`config.mk`:
```
export PLATFORM = ihp-sg13g2
export DESIGN_NAME = read_sweep
export DESIGN_NICKNAME = d
export VERILOG_FILES = /design/src/rtl/read_sweep.sv
export SDC_FILE = /design/constraint.sdc
export NUM_CORES = 1
export LEC_CHECK = 0
export BUFFER_PORTS_ARGS = -buffer_cell sg13g2_buf_2
export CAP_MARGIN = 5
export CORE_MARGIN = 24
export CORE_UTILIZATION = 57
export DETAILED_ROUTE_END_ITERATION = 8
export PLACE_DENSITY_LB_ADDON = 0.2
export SYNTH_ARGS = -nofsm -noshare
export SYNTH_HDL_FRONTEND = slang
export SYNTH_SLANG_ARGS = --single-unit
```
`constraint.sdc`:
```
create_clock -name clk_in -period 1.44 [get_ports clk_in]
set_input_delay 0.288 -clock clk_in [delete_from_list [all_inputs] [get_ports clk_in]]
set_output_delay 0.288 -clock clk_in [all_outputs]
set_load 0.03 [all_outputs]
```
`src/rtl/read_sweep.sv`:
```
// rtl/read_sweep.sv - address sweep that issues reads, checks data against a pattern and tallies failures
module read_sweep #(
    parameter int TIMEOUT = 255,
    parameter int SETTLE  = 2
) (
    input  logic        clk_in,
    input  logic        reset_in,
    input  logic        go_in,
    input  logic [8:0]  a_first_in,
    input  logic [8:0]  a_last_in,
    input  logic [7:0]  expect_in,
    input  logic [1:0]  pat_mode_in,
    output logic        rc_start_out,
    output logic [8:0]  rc_a_out,
    input  logic        rc_reading_in,
    input  logic [7:0]  rc_q_in,
    output logic        res_valid_out,
    output logic [8:0]  res_addr_out,
    output logic [7:0]  res_data_out,
    output logic        res_fail_out,
    output logic [15:0] err_count_out,
    output logic [8:0]  first_fail_addr_out,
    output logic [7:0]  first_fail_data_out,
    output logic        fail_seen_out,
    output logic        busy_out,
    output logic        done_out,
    output logic        timeout_out
);

    localparam logic [2:0] ST_IDLE      = 3'd0;
    localparam logic [2:0] ST_ISSUE     = 3'd1;
    localparam logic [2:0] ST_WAIT_BUSY = 3'd2;
    localparam logic [2:0] ST_WAIT_DONE = 3'd3;
    localparam logic [2:0] ST_SETTLE    = 3'd4;
    localparam logic [2:0] ST_CHECK     = 3'd5;
    localparam logic [2:0] ST_DONE      = 3'd6;

    logic [2:0]  state;
    logic [8:0]  addr;
    logic [8:0]  a_last;
    logic [7:0]  expect_r;
    logic [1:0]  mode;
    logic [15:0] cnt;
    logic [16:0] cnt_inc;
    logic [7:0]  exp_byte;

    assign cnt_inc = {1'b0, cnt} + 17'd1;

    always_comb begin
        exp_byte = expect_r;
        case (mode)
            2'b00: exp_byte = expect_r;
            2'b01: exp_byte = addr[7:0];
            2'b10: exp_byte = addr[7:0] ^ expect_r;
            2'b11: exp_byte = ~expect_r;
            default: exp_byte = expect_r;
        endcase
    end

    // Outputs that are pure state decodes; IDLE is the reset state so they reset cleanly.
    assign rc_start_out  = (state == ST_ISSUE);
    assign rc_a_out      = (state == ST_IDLE || state == ST_DONE) ? 9'h1FF : addr;
    assign res_valid_out = (state == ST_CHECK);
    assign busy_out      = !(state == ST_IDLE || state == ST_DONE);
    assign done_out      = (state == ST_DONE);

    always_ff @(posedge clk_in) begin
        if (reset_in) begin
            state               <= ST_IDLE;
            addr                <= 9'd0;
            a_last              <= 9'd0;
            expect_r            <= 8'd0;
            mode                <= 2'd0;
            cnt                 <= 16'd0;
            res_addr_out        <= 9'd0;
            res_data_out        <= 8'd0;
            res_fail_out        <= 1'b0;
            err_count_out       <= 16'd0;
            first_fail_addr_out <= 9'd0;
            first_fail_data_out <= 8'd0;
            fail_seen_out       <= 1'b0;
            timeout_out         <= 1'b0;
        end else begin
            case (state)
                ST_IDLE, ST_DONE: begin
                    if (go_in) begin
                        addr                <= a_first_in;
                        a_last              <= a_last_in;
                        expect_r            <= expect_in;
                        mode                <= pat_mode_in;
                        err_count_out       <= 16'd0;
                        first_fail_addr_out <= 9'd0;
                        first_fail_data_out <= 8'd0;
                        fail_seen_out       <= 1'b0;
                        timeout_out         <= 1'b0;
                        state               <= ST_ISSUE;
                    end
                end
                ST_ISSUE: begin
                    cnt   <= 16'd0;
                    state <= ST_WAIT_BUSY;
                end
                ST_WAIT_BUSY: begin
                    if (rc_reading_in) begin
                        cnt   <= 16'd0;
                        state <= ST_WAIT_DONE;
                    end else if (cnt_inc >= 17'(TIMEOUT)) begin
                        // A read that never starts is reported as a failing 0xFF result.
                        timeout_out  <= 1'b1;
                        res_addr_out <= addr;
                        res_data_out <= 8'hFF;
                        res_fail_out <= 1'b1;
                        state        <= ST_CHECK;
                    end else begin
                        cnt <= cnt_inc[15:0];
                    end
                end
                ST_WAIT_DONE: begin
                    if (!rc_reading_in) begin
                        cnt   <= 16'd0;
                        state <= ST_SETTLE;
                    end
                end
                ST_SETTLE: begin
                    if ({1'b0, cnt} >= 17'(SETTLE)) begin
                        res_addr_out <= addr;
                        res_data_out <= rc_q_in;
                        res_fail_out <= (rc_q_in != exp_byte);
                        state        <= ST_CHECK;
                    end else begin
                        cnt <= cnt_inc[15:0];
                    end
                end
                ST_CHECK: begin
                    if (res_fail_out) begin
                        if (err_count_out != 16'hFFFF)
                            err_count_out <= err_count_out + 16'd1;
                        if (!fail_seen_out) begin
                            first_fail_addr_out <= res_addr_out;
                            first_fail_data_out <= res_data_out;
                            fail_seen_out       <= 1'b1;
                        end
                    end
                    if (addr == a_last) begin
                        state <= ST_DONE;
                    end else begin
                        addr  <= addr + 9'd1;
                        state <= ST_ISSUE;
                    end
                end
                default: state <= ST_IDLE;
            endcase
        end
    end

endmodule
```
[After elaboration in Yosys (flattened, before gate mapping)]
Index checks and enable logic that the tools add are counted.
Widths: inputs -> output; s select.
Cells by class
  $add $sub $neg: 3
  magnitude comparators: 2
  equal/unequal tests: 24
  muxes and demuxes: 45
  bitwise logic cells: 2
  reduce and logical (&&, ||, !) cells: 18
Operators with widths (count)
  $mux 16: 7
  $mux 9: 9
  $pmux 16 s4: 1
  $pmux 9 s2: 3
  $mux 8: 6
  $pmux 16 s2: 1
  $pmux 8 s2: 2
  $pmux 8 s4: 1
  $reduce_and 4->1: 6
  $mux 3: 6
  $pmux 3 s6: 1
  $add 16x1->17 const B: 1
  $ge 17x8->1 const B: 1
  $add 16x1->16 const B: 1
  $ge 16x2->1 const B: 1
  $ne 16x16->1 const B: 1
  $ne 2x2->1 const B: 8
  $add 9x1->9 const B: 1
  $eq 3x3->1 const B: 3
  $eq 9x9->1: 1
  $ne 8x8->1: 1
  $not 8->8: 1
  $xor 8x8->8: 1
  $eq 3x2->1 const B: 2
  other kinds (16): 28
Word-level totals
  flip-flop bits (word level): 100
  input bits: 40
  output and inout port bits: 66
  logic and storage cells: 108

[Logic depth before layout (Yosys ltp)]
Gate-level depths: netlist of the first run.
  word-level depth: 5
  mapped depth: 10
  mapped depth without buffers: 7

[Worst setup path before layout of the first run]
Ideal clock, no wire load.
  kind: register to register
  from: register err_count_out[0]
  to: register err_count_out[9]
  setup time: 0.126 ns
  data arrival time: 1.337 ns
  required time: 1.314 ns
  slack: -0.023 ns
  cell stages (with the launch flop): 11
  path buffers: 4
  period minus slack after synthesis: 1.463 ns
  cells stage by stage: dfrbpq_1 > buf_8 > and4_1 > buf_4 > nand4_1 > buf_4 > nor3_2 > a21o_2 > buf_8 > o21ai_1 > a21oi_1
On the way
  longest elaborated chain between the ends: 4
  elaborated cells on any way between the ends: 7
  classes of those cells: add/sub: 1; eq/ne: 2; mux: 3; reduce/logical: 1
Ends and longest elaborated chain
  start, declared: RTL line 21  | output logic [15:0] err_count_out,
  start signal, assigned: RTL line 137  | err_count_out <= err_count_out + 16'd1;
  $add 16x1->16: RTL line 137
  $mux 16: RTL line 136  | if (err_count_out != 16'hFFFF)
  $mux 16: RTL line 135  | if (res_fail_out) begin
  $pmux 16 s2: RTL line 84  | case (state)
Parallel ways exist; a longest one is shown, timed or not. The select of a mux whose other input is x is not followed.
A chain may end at the register's enable or synchronous reset.

[Worst setup path after layout of the first run]
  from: register state[1]
  to: output rc_a_out[8]
On the way
  longest elaborated chain between the ends: 3
  elaborated cells on any way between the ends: 4
  classes of those cells: eq/ne: 1; mux: 1; reduce/logical: 2
Ends and longest elaborated chain
  start, declared: RTL line 38  | logic [2:0] state;
  start signal, assigned: RTL line 69  | state <= ST_IDLE;
  start signal, assigned: RTL line 96  | state <= ST_ISSUE;
  start signal, assigned: RTL line 101  | state <= ST_WAIT_BUSY;
  $eq 3x3->1 or $logic_not 3->1 (tied branches): RTL line 62  | assign rc_a_out = (state == ST_IDLE || state == ST_DONE) ? 9'h1FF : addr;
  $logic_or 1x1->1 *: RTL line 62
  $mux 9 *: RTL line 62
  end, declared: RTL line 14  | output logic [8:0] rc_a_out,
Mark *: on every way between the ends. The rest lies on a longest branch, timed or not.

==> summary by stage, run 1 <==
STA
The worst hold slack is 0.113 ns. The highest attainable clock frequency is 0.719 GHz. The worst path uses 96.5% of the clock period. The headroom to the max-slew limit is 90.2%. Setup violations remaining at the end of the flow were counted as 0. The number of max-fanout violations in the final report is 1. For the final database, setup skew stands at 0.00428 ns. For the pin with the worst max-slew slack, the measured transition is 0.246 ns. The final period demand of the worst path is 1.39 ns. The final count of pins violating max slew is 0. The final-report hold violation count is 0. Setup repair after global routing could not meet its margin everywhere.

Die
The initial core utilization is 59.7%. The number of well taps is 0. The number of rows created at floorplan is 34. Measured along the y axis, the die boundary spans 182 um. The core region is 17200 um^2. The die covers 33200 um^2.

The horizontal extent of the die is 182 um. For this design the top-level I/O count stands at 106.

Clock tree
In this run, post-CTS hold repair placed 0 buffers. Buffers inserted during clock tree synthesis total 17. The H-tree was split into 4 levels. The total clock sinks is 100. TritonCTS built the clock tree. The root buffer cell chosen for the clock tree is sg13g2_buf_4. The number of buffers on the longest clock path is 2. The clock transition at the registers of the reported paths is 0.04 ns. Clock latency on the worst-skew pair, taken at its later pin, is 0.34 ns.

Power
The maximum vdd drop is 22100 uV. The reported leakage power is 339 nW. The power consumption is 0.00857 W. The power density normalized to cell area is 669 nW/um^2.

Worst setup path
The arrival time of data at the critical path endpoint is 1.10 ns. On the critical path the largest part of the delay comes from simple AND/OR/NAND/NOR gates. The cell type of the slowest stage on the worst timing path is sg13g2_dfrbpq_2. Together, buffers and inverters on the worst path number 2. For this run, the slowest stage of the critical path takes 0.21 ns. The critical path goes through nor2b_2, nor3_2, buf_2, or2_1, buf_4. The kind of end point of the critical path is an output pin. The startpoint of the worst-slack reg-to-reg timing path is cnt[15]$_SDFFE_PP0P_. The critical path starts at state[1]$_SDFFE_PP0P_. The startpoint-to-endpoint class of the critical path is reg -> out. Of all nets on the critical path, the largest fanout is 6. STA classifies the critical path startpoint as a register. The data required time of the worst path is 1.15 ns.

Synthesis
Of the synthesized area, sequential elements account for 47.7%. Counting flops and latches in the post-synthesis netlist gives 100. The post-synthesis cell count is 655.

In this run the cell area of the synthesized design comes to 10300 um^2. The area share of the largest cell type after synthesis is 47.7%. Sorting the synthesized cells by how often they occur yields sg13g2_dfrbpq_1, sg13g2_nand2_1, sg13g2_a21oi_1.

The count of warnings emitted by yosys is 1. The number of distinct library cells after synthesis is 39. By area the synthesized netlist is led by sg13g2_dfrbpq_1, sg13g2_a21oi_1, sg13g2_nand2_1, sg13g2_nand3_1, sg13g2_o21ai_1. The most used flip-flop cell after synthesis is sg13g2_dfrbpq_1.

Yosys instantiated no cell more often than sg13g2_dfrbpq_1. The mean instance size in the synthesized netlist is 15.7 um^2. The leading area contributor after synthesis is sg13g2_dfrbpq_1.

Routing
The first routing iteration left 375 violations. Summing over every cut layer, the via total after detailed routing is 5408. The detail-routed net length per standard cell is 24.9 um. The final antenna-violating net count is 0. The first detailed-routing pass ran for 4 iterations. The via density per instance is 5.82. The Metal4 wire length is 1230 um. The length of routed wiring on Metal2 is 11800 um. The amount of wire on Metal3 after detailed routing is 10100 um.

The DRC violation count after routing is 0. After detailed routing, the total wire length is 23100 um.

Cells and area
At the end of the flow the core is filled with cells to 74.5%. The count of nets after finishing is 960. The count of antenna diodes in the layout is 0. Of the cells placed in the final design, the portion with a size suffix greater than 1 is 21.5%. The area growth from synthesis to layout is 24.7%.

Global routing
The leftover overflow at the end of global routing is 0. The maximum number of pins on one net before global-route repair is 17. The total routing resource utilization after global routing is 9.33%. The number of global-route vias before repair is 5399. The wire length of the first global-routing pass is 36100 um. The number of antenna violations at the first check in global routing is 0.

Placement
The quantity of I/O buffers inserted on ports is 105. After legalization and detailed placement, the total HPWL measured 18400 um. The congestion estimate from routability-driven global placement came to 0.539.

Min path
The tightest min-delay check is of the in -> reg type. The worst hold path begins at reset_in.

Run status
The run finished, with violations left. The checks that failed: max-fanout violations.

Run
The count of max-cap constraint violations is 0.
cells in the final DEF (no fill, tap or decap), drive strengths merged, types with 16 or more instances in the layout:
master,count
inv,37
buf,216
o21ai,39
nand4,16
nand2,99
nor3,28
a21oi,93
nand3,44
dfrbpq,100
nor2,46
tiehi,100
state kept, by name, indices dropped and copies added (netlist names), 3 cells and up:
register and flops:
res_addr_out 9, first_fail_data_out 8, res_data_out 8, state 3, err_count_out 16, a_last 9, expect_r 8, first_fail_addr_out 9
addr 9, cnt 16
power breakdown:
group,internal (W),total [W],switching (W)
clock network,0.000865,0.00161,0.000742
registers,0.00406,0.00422,0.000159
logic,0.00122,0.00274,0.00152
total,0.00615,0.00857,0.00242
metal layers:
layer / up-vias / GRT usage [%] / part of all wire, %
Metal2: 2432 / 24.1 / 51
Metal4: 0 / 0.442 / 5.3
Metal5: - / 0 / 0
Metal1: 2773 / - / -
Metal3: 203 / 14.0 / 44
path summary, 6_finish.rpt:
check | slack [ns] | cells after the start | end
max | 0.05 | 5 | rc_a_out[8]
min | 0.11 | 2 | err_count_out[1]$_SDFFE_PP0P_
max reg2reg | 0.06 | 7 | res_fail_out$_SDFFE_PP0P_
min reg2reg | 0.29 | 2 | cnt[15]$_SDFFE_PP0P_
stage by stage:
stage / TNS, ns / instances / area, um^2 / worst slack [ns]
2_1_floorplan: 0 / 754 / 11000 / 0.0260
3_3_place_gp: 0 / 887 / 12000 / 0.0925
3_5_place_dp: 0 / 887 / 12000 / 0.00383
4_1_cts: 0 / 919 / 12500 / 0.00875
5_1_grt: -0.320 / 930 / 12800 / -0.0808
6_report: 0 / 930 / 12800 / 0.0501
cell families (layout without fill, tap and decap cells):
group | after synthesis | after routing | synth area share, %
AND/OR/NAND/NOR | 303 | 303 | 27.0
AO/OA/AOI/OAI | 145 | 145 | 13.9
flip-flops | 100 | 100 | 47.7
buffers and inverters | 77 | 253 | 6.94
XOR/XNOR | 20 | 20 | 2.82
multiplexers | 9 | 9 | 1.59
other | 1 | 100 | 0.0706
timing repair:
action                                  CTS  global route
endpoints found under the setup margin   12            47
setup buffers                             3            12
gates cloned                              0             0
pin swaps                                 0            11
gates resized for setup                   6            45
worst register-to-register path, stage delays in order (launching register included):
cell and delay, ns:
sg13g2_dfrbpq_2 0.19, sg13g2_nor4_2 0.19, sg13g2_nand4_1 0.22, sg13g2_nand2_1 0.12, sg13g2_nand2_1 0.15, sg13g2_buf_1 0.17, sg13g2_o21ai_1 0.15, sg13g2_a21oi_1 0.06
final cells by class:
cell class	instances	area, um^2
timing repair buffer	199	1870
clock inverter	12	65.3
fill	806	4390
tie	100	726
multi-input combinational	477	4700
clock buffer	17	392
sequential	100	4910
inverter	25	154
No activity file was read; power rests on OpenSTA's default activity.
==> run 2: changes to the inputs <==
--- a/config.mk
+++ b/config.mk
@@ -7,10 +7,11 @@
 export LEC_CHECK = 0
 export BUFFER_PORTS_ARGS = -buffer_cell sg13g2_buf_2
 export CAP_MARGIN = 5
-export CORE_MARGIN = 24
+export CORE_MARGIN = 20
 export CORE_UTILIZATION = 57
 export DETAILED_ROUTE_END_ITERATION = 8
 export PLACE_DENSITY_LB_ADDON = 0.2
+export SETUP_SLACK_MARGIN = 0.2
 export SYNTH_ARGS = -nofsm -noshare
 export SYNTH_HDL_FRONTEND = slang
 export SYNTH_SLANG_ARGS = --single-unit
==> summary by stage, run 2 (synthesized netlist as in run 1, its figures left out) <==
Die
The area of the die is 30400 um^2 (-8.6%). The number of well taps is 0 (unchanged). The number of rows created at floorplan is 34 (unchanged).

The horizontal extent of the die was 174 um (-4.4%). The placeable core region was 17200 um^2 (unchanged). The count of pins on the block boundary is 106 (unchanged). The initial core utilization came to 59.7% (unchanged).

The die height is 174 um (-4.4%).

Global routing
The number of global-route vias before repair is 5658 (+4.8%). The maximum number of pins on one net before global-route repair came to 17 (unchanged). The leftover overflow at the end of global routing is 0 (unchanged). The layer with the highest usage is Metal2. The total routing resource utilization after global routing was 10.6% (+1.3 points). The Metal4 demand-to-capacity share in global routing is 0.0888% (-0.35 points). The wire length of the first global-routing pass came to 37600 um (+4.2%).

The fraction of Metal3 tracks used by global routing is 16.3% (+2.3 points). The fraction of Metal2 tracks used by global routing came to 27.3% (+3.2 points). The number of antenna violations at the first check in global routing is 0 (unchanged).

STA
The final count of pins violating max slew came to 0 (unchanged). The final-report setup violation count is 9 (+9). The worst-margin pin slew is 0.317 ns (+0.0713 ns). The final setup TNS is -0.126 ns (-0.126 ns). The number of max-fanout violations in the final report is 1 (unchanged). Setup repair after global routing could not meet its margin everywhere. The headroom to the max-slew limit is 87.3% (-2.8 points).

The final-report hold violation count is 0 (unchanged). The final worst-path setup slack is -0.0903 ns (-0.140 ns). The largest clock skew in the final design is 0.00654 ns (+0.00226 ns).

The highest attainable clock frequency is 0.653 GHz (-9.2%). The final period demand of the worst path is 1.53 ns (+0.140 ns). The final period utilization is 106% (+9.7 points).

Clock tree
The tree is rooted in a sg13g2_buf_4. The clock transition at the registers of the reported paths is 0.04 ns (about the same). The clock latency reported for the late side of the worst-skew pair is 0.35 ns (about the same). The number of levels in the clock H-tree is 4 (unchanged). The number of buffers on the longest clock path is 2 (unchanged).

TritonCTS built the clock tree. The total clock sinks is 100 (unchanged). The number of buffers created by CTS is 17 (unchanged).

Worst setup path
The arrival time of data at the critical path endpoint is 1.75 ns (+0.65 ns). The worst setup path is of the reg -> reg kind. The data required time of the worst path is 1.66 ns (+0.51 ns). The worst setup path is launched from a register.

The kind of end point of the critical path is a register. The top fanout value on the critical path came to 5 (-1). The register-to-register path setup slack is -0.09 ns (-0.15 ns).

Placement
The post-DP HPWL was 18100 um (-1.6%). The placed instance area is 12000 um^2 (+0.17%). The final estimated routing congestion in global placement was 0.551 (+2.2%).

The quantity of I/O buffers inserted on ports was 105 (unchanged).

Cells and area
The top cell types in the final layout, fill and taps aside, are sg13g2_buf_2, sg13g2_buf_1, sg13g2_tiehi. From synthesis to final layout, the design area changed by 40.9%. The number of fill cells is 550 (-32%). The finished layout cell area came to 14500 um^2 (+13%). The share of post-route cells with drive strength above 1 came to 34.6% (+13 points). The sequential cell area is 4940 um^2 (+0.52%). The most common cell after layout, fill and taps aside is sg13g2_buf_2. The count of nets after finishing is 1040 (+8.3%). The area of the multi-input gates is 5150 um^2 (+9.5%). The largest registers in the layout are cnt x16, err_count_out x16. The count of antenna diodes in the layout is 0 (unchanged).

Power
The power density normalized to cell area is 636 nW/um^2 (-4.9%). The maximum vdd drop is 10100 uV (-54%). The reported leakage power is 302 nW (-11%).

Routing
The first-pass iteration count of the detailed router is 5 (+1). The final antenna-violating net count is 0 (unchanged). The via density per instance is 6.22 (+7.0%). The total length of routed wires is 28600 um (+24%). The number of vias after detailed routing is 6284 (+16%). The iteration-0 DRC count of the detailed router is 490 (+31%). The detail-routed net length per standard cell is 28.3 um (+14%). The DRC violation count after routing is 0 (unchanged).

Run
The count of max-cap constraint violations was 0 (unchanged).

Min path
The path class of the tightest hold or removal check is in -> reg.

Run status
The flow ran to the end, but the final reports show violations. The final reports fail on max-fanout violations, negative setup slack.
-- run 2: worst paths after layout --
check | from | endpoint | depth (start not counted)
min reg2reg | first_fail_data_out[7]$_SDFFE_PP0P_ | first_fail_data_out[7]$_SDFFE_PP0P_ | 2
max | state[1]$_SDFFE_PP0P_ | state[1]$_SDFFE_PP0P_ | 16
max reg2reg | state[1]$_SDFFE_PP0P_ | state[1]$_SDFFE_PP0P_ | 16
min | expect_in[2] | expect_r[2]$_SDFFE_PP0P_ | 3
-- run 2: layout make-up --
cell class,count,share of cell area (%)
tie cells,100,5.01
multi-input cells,477,35.6
inverters,25,1.05
clock buffers,17,2.71
flip-flops and latches,100,34.1
clock inverters,12,0.451
repair buffers,279,21.1
-- run 2: power breakdown --
| part | internal, W | switching [W] |
|---|---|---|
| clock | 0.000866 | 0.000741 |
| sequential | 0.00407 | 0.000154 |
| combinational | 0.00159 | 0.00179 |
-- run 2: worst max-delay path, stage by stage, from the launching register on --
cell and delay [ns]:
sg13g2_dfrbpq_2 0.22, sg13g2_buf_1 0.08, sg13g2_buf_1 0.06, sg13g2_buf_1 0.07
sg13g2_buf_1 0.09, sg13g2_buf_1 0.09, sg13g2_buf_1 0.07, sg13g2_buf_1 0.07
sg13g2_buf_1 0.08, sg13g2_buf_1 0.07, sg13g2_buf_1 0.08, sg13g2_buf_1 0.08
sg13g2_buf_1 0.07, sg13g2_buf_1 0.07, sg13g2_buf_1 0.07, sg13g2_o21ai_1 0.05
sg13g2_a21oi_1 0.08
-- run 2: what timing repair did --
item | in CTS | in global routing
setup buffers | 39 | 57
pin swaps | 20 | 87
hold buffers | 0 | 0
endpoints found under the setup margin | 102 | 109
resized for setup | 77 | 154
-- run 2: metrics by stage --
| stage | total power (W) | worst slack [ns] | hold slack, ns | instances | utilization, % |
|---|---|---|---|---|---|
| finish | 0.00921 | -0.0903 | 0.108 | 1010 | 84.1 |
| detailed placement | 0.00642 | -0.00329 | 0.277 | 885 | 69.8 |
| floorplan | 0.00587 | 0.0739 | 0.259 | 754 | - |
| global route | 0.00954 | -0.227 | 0.0856 | 1010 | 84.1 |
| global placement | 0.00634 | 0.0649 | 0.272 | 885 | 69.8 |
| CTS | 0.00855 | 0.0216 | 0.101 | 953 | 76.4 |
-- run 2: layer usage --
metal / wire length (um) / up-vias
Metal1: - / 2932
Metal2: 14100 / 2885
Metal3: 11500 / 455
Metal4: 2910 / 12
Metal5: 77 / -
==> run 3: changes to the inputs <==
--- a/config.mk
+++ b/config.mk
@@ -7,7 +7,6 @@
 export LEC_CHECK = 0
 export BUFFER_PORTS_ARGS = -buffer_cell sg13g2_buf_2
 export CAP_MARGIN = 5
-export CORE_MARGIN = 20
 export CORE_UTILIZATION = 57
 export DETAILED_ROUTE_END_ITERATION = 8
 export PLACE_DENSITY_LB_ADDON = 0.2
==> summary by stage, run 3 (synthesized netlist as in run 1, its figures left out) <==
Run status
The run finished, with violations left. The checks that failed: max-fanout violations, negative setup slack.

STA
The largest clock skew in the final design is 0.00751 ns (+0.000975 ns). The number of max-fanout violations in the final report is 1 (unchanged). Setup repair after global routing could not meet its margin everywhere.

The worst-margin pin slew is 0.335 ns (+0.0178 ns). The headroom to the max-slew limit is 86.6% (-0.71 points). The final-report setup violation count is 10 (+1). The final period demand of the worst path is 1.50 ns (-0.0316 ns). The final setup TNS is -0.167 ns (-0.0403 ns). The highest attainable clock frequency was 0.667 GHz (+2.1%).

The final count of pins violating max slew came to 0 (unchanged). The final worst-path setup slack is -0.0587 ns (+0.0316 ns). The final-report hold violation count is 0 (unchanged). The final period utilization is 104% (-2.2 points).

Cells and area
The finished layout cell area was 14900 um^2 (+2.8%). The largest registers in the layout are cnt x16, err_count_out x16. The count of antenna diodes in the layout was 0 (unchanged). Leaving out fill and tap cells, the most frequent cell in the layout is sg13g2_buf_2. In the layout the commonest cells are sg13g2_buf_2, sg13g2_buf_1, sg13g2_tiehi.

The area growth from synthesis to layout is 44.9%. The number of fill cells is 595 (+8.2%). The area of the multi-input gates is 5230 um^2 (+1.6%). The count of nets after finishing is 1050 (+0.96%). The share of post-route cells with drive strength above 1 came to 37.5% (+2.9 points). The sequential cell area is 4940 um^2 (about the same).

Placement
The placed instance area is 12000 um^2 (-0.14%). The post-DP HPWL is 17600 um (-2.7%). The final estimated routing congestion in global placement is 0.531 (-3.7%).

The quantity of I/O buffers inserted on ports was 105 (unchanged).

Clock tree
The clock transition at the registers of the reported paths was 0.04 ns (about the same). The total clock sinks was 100 (unchanged). The root buffer cell chosen for the clock tree is sg13g2_buf_4.

TritonCTS built the clock tree. The clock latency reported for the late side of the worst-skew pair is 0.35 ns (about the same). The number of levels in the clock H-tree is 4 (unchanged). The number of buffers on the longest clock path came to 2 (unchanged). The number of buffers created by CTS is 17 (unchanged).

Min path
The worst hold path cell count is 3 (unchanged). The worst hold path class is in -> reg.

Run
The count of max-cap constraint violations is 0 (unchanged).

Routing
The detail-routed net length per standard cell was 28.9 um (+2.1%). The length of routed wiring on Metal2 was 15400 um (+9.2%). The number of vias after detailed routing came to 6347 (+1.0%). The Metal4 wire length is 2890 um (-0.86%). The final antenna-violating net count came to 0 (unchanged). The iteration-0 DRC count of the detailed router is 527 (+7.6%). The via density per instance came to 6.22 (about the same).

The DRC violation count after routing is 0 (unchanged). The first-pass iteration count of the detailed router was 5 (unchanged). The total length of routed wires was 29500 um (+3.1%). The amount of wire on Metal3 after detailed routing is 11200 um (-3.3%). The top routing layer in use is Metal5.

Power
The maximum vdd drop came to 11200 uV (+11%). The reported leakage power is 312 nW (+3.1%). The power density normalized to cell area is 646 nW/um^2 (+1.7%).

Die
The die height came to 169 um (-2.9%). The number of rows created at floorplan is 35 (+2.9%). The count of pins on the block boundary is 106 (unchanged). The initial core utilization was 58.0% (-1.7 points). The number of well taps came to 0 (unchanged). The placeable core region is 17700 um^2 (+2.9%). The area of the die came to 28700 um^2 (-5.7%).

The horizontal extent of the die is 169 um (-2.9%).

Global routing
The wire length of the first global-routing pass is 38700 um (+3.0%). The leftover overflow at the end of global routing was 0 (unchanged). The number of antenna violations at the first check in global routing was 0 (unchanged). The total routing resource utilization after global routing was 11.8% (+1.2 points). The number of global-route vias before repair came to 5723 (+1.1%). The maximum number of pins on one net before global-route repair is 17 (unchanged).

Worst setup path
The signal on the critical path passes through nand4_1, nor2_1, nand4_1, buf_2, a21oi_2, nand2b_1, a221oi_1. The top fanout value on the critical path is 7 (+2). STA classifies the critical path endpoint as a register.

The number of buffers and inverters on the critical path is 1 (-13). The library cell appearing most often on the critical path is sg13g2_nand4_1. The startpoint type of the worst setup path is a register. The worst setup path is of the reg -> reg kind.

The largest stage delay on the critical path is 0.28 ns (+0.06 ns). The logic depth of the worst register-to-register path is 7 (-9). The data required time of the worst path is 1.63 ns (-0.03 ns). The logic depth of the worst path, buffers included is 7 (-9). The largest delay contributor family on the critical path is simple AND/OR/NAND/NOR gates. On the critical path, the stage with the largest delay is an instance of sg13g2_dfrbpq_1. The arrival time of data at the critical path endpoint was 1.69 ns (-0.06 ns).
## run 3: cell count changes in the layout (fill, tap and decap cells not counted), sizes merged
cell | previous run | this run
buf | 296 | 306
## run 3: power by group
group          internal, W  total (W)  switching [W]
registers          0.00407    0.00425       0.000173
logic              0.00184    0.00374        0.00190
clock network     0.000866    0.00164       0.000773
total              0.00678    0.00963        0.00285
## run 3: path summary, 6_finish.rpt
| path | from | end | slack, ns |
|---|---|---|---|
| worst min register to register | cnt[14]$_SDFFE_PP0P_ | cnt[14]$_SDFFE_PP0P_ | 0.30 |
| worst max register to register | addr[3]$_SDFFE_PP0P_ | addr[7]$_SDFFE_PP0P_ | -0.06 |
| worst min-delay path | a_last_in[1] | a_last[1]$_SDFFE_PP0P_ | 0.12 |
| worst max-delay path | addr[3]$_SDFFE_PP0P_ | addr[7]$_SDFFE_PP0P_ | -0.06 |
## run 3: final cells by class
| class | instances | area share [%] |
|---|---|---|
| Timing Repair Buffer | 289 | 22.7 |
| Inverter | 25 | 1.08 |
| Multi-Input combinational cell | 477 | 35.1 |
| Sequential cell | 100 | 33.2 |
| Clock inverter | 12 | 0.439 |
| Clock buffer | 17 | 2.63 |
| Tie cell | 100 | 4.87 |
## run 3: tightest hold or removal path: cells and delay by family
family,cells,cell delay (ns)
AO/OA/AOI/OAI,1,0.04
buffers and inverters,1,0.06
AND/OR/NAND/NOR,1,0.03
## run 3: what timing repair did
item                                    CTS  global route
cloned                                    0             0
hold buffers                              0             0
resized for setup                       121           153
pin swaps                                44            81
endpoints found under the setup margin  107           111
setup buffers                            75            34
## run 3: per-stage QoR
step                      hold WS, ns  worst slack [ns]  total power, W  util, %  cells
after CTS                       0.109            0.0487         0.00873     77.1    986
after floorplan                 0.259            0.0739         0.00587        -    754
after detailed placement        0.274           -0.0335         0.00642     67.7    882
final                           0.117           -0.0587         0.00963     84.0   1020
after global routing           0.0862            -0.115         0.00995     84.0   1020
after global placement          0.271            0.0392         0.00636     67.7    882
## run 3: layer usage
layer	vias up	track usage, %
Metal5	-	0
Metal4	10	0.716
Metal3	412	16.1
Metal2	2965	32.4
Metal1	2960	-
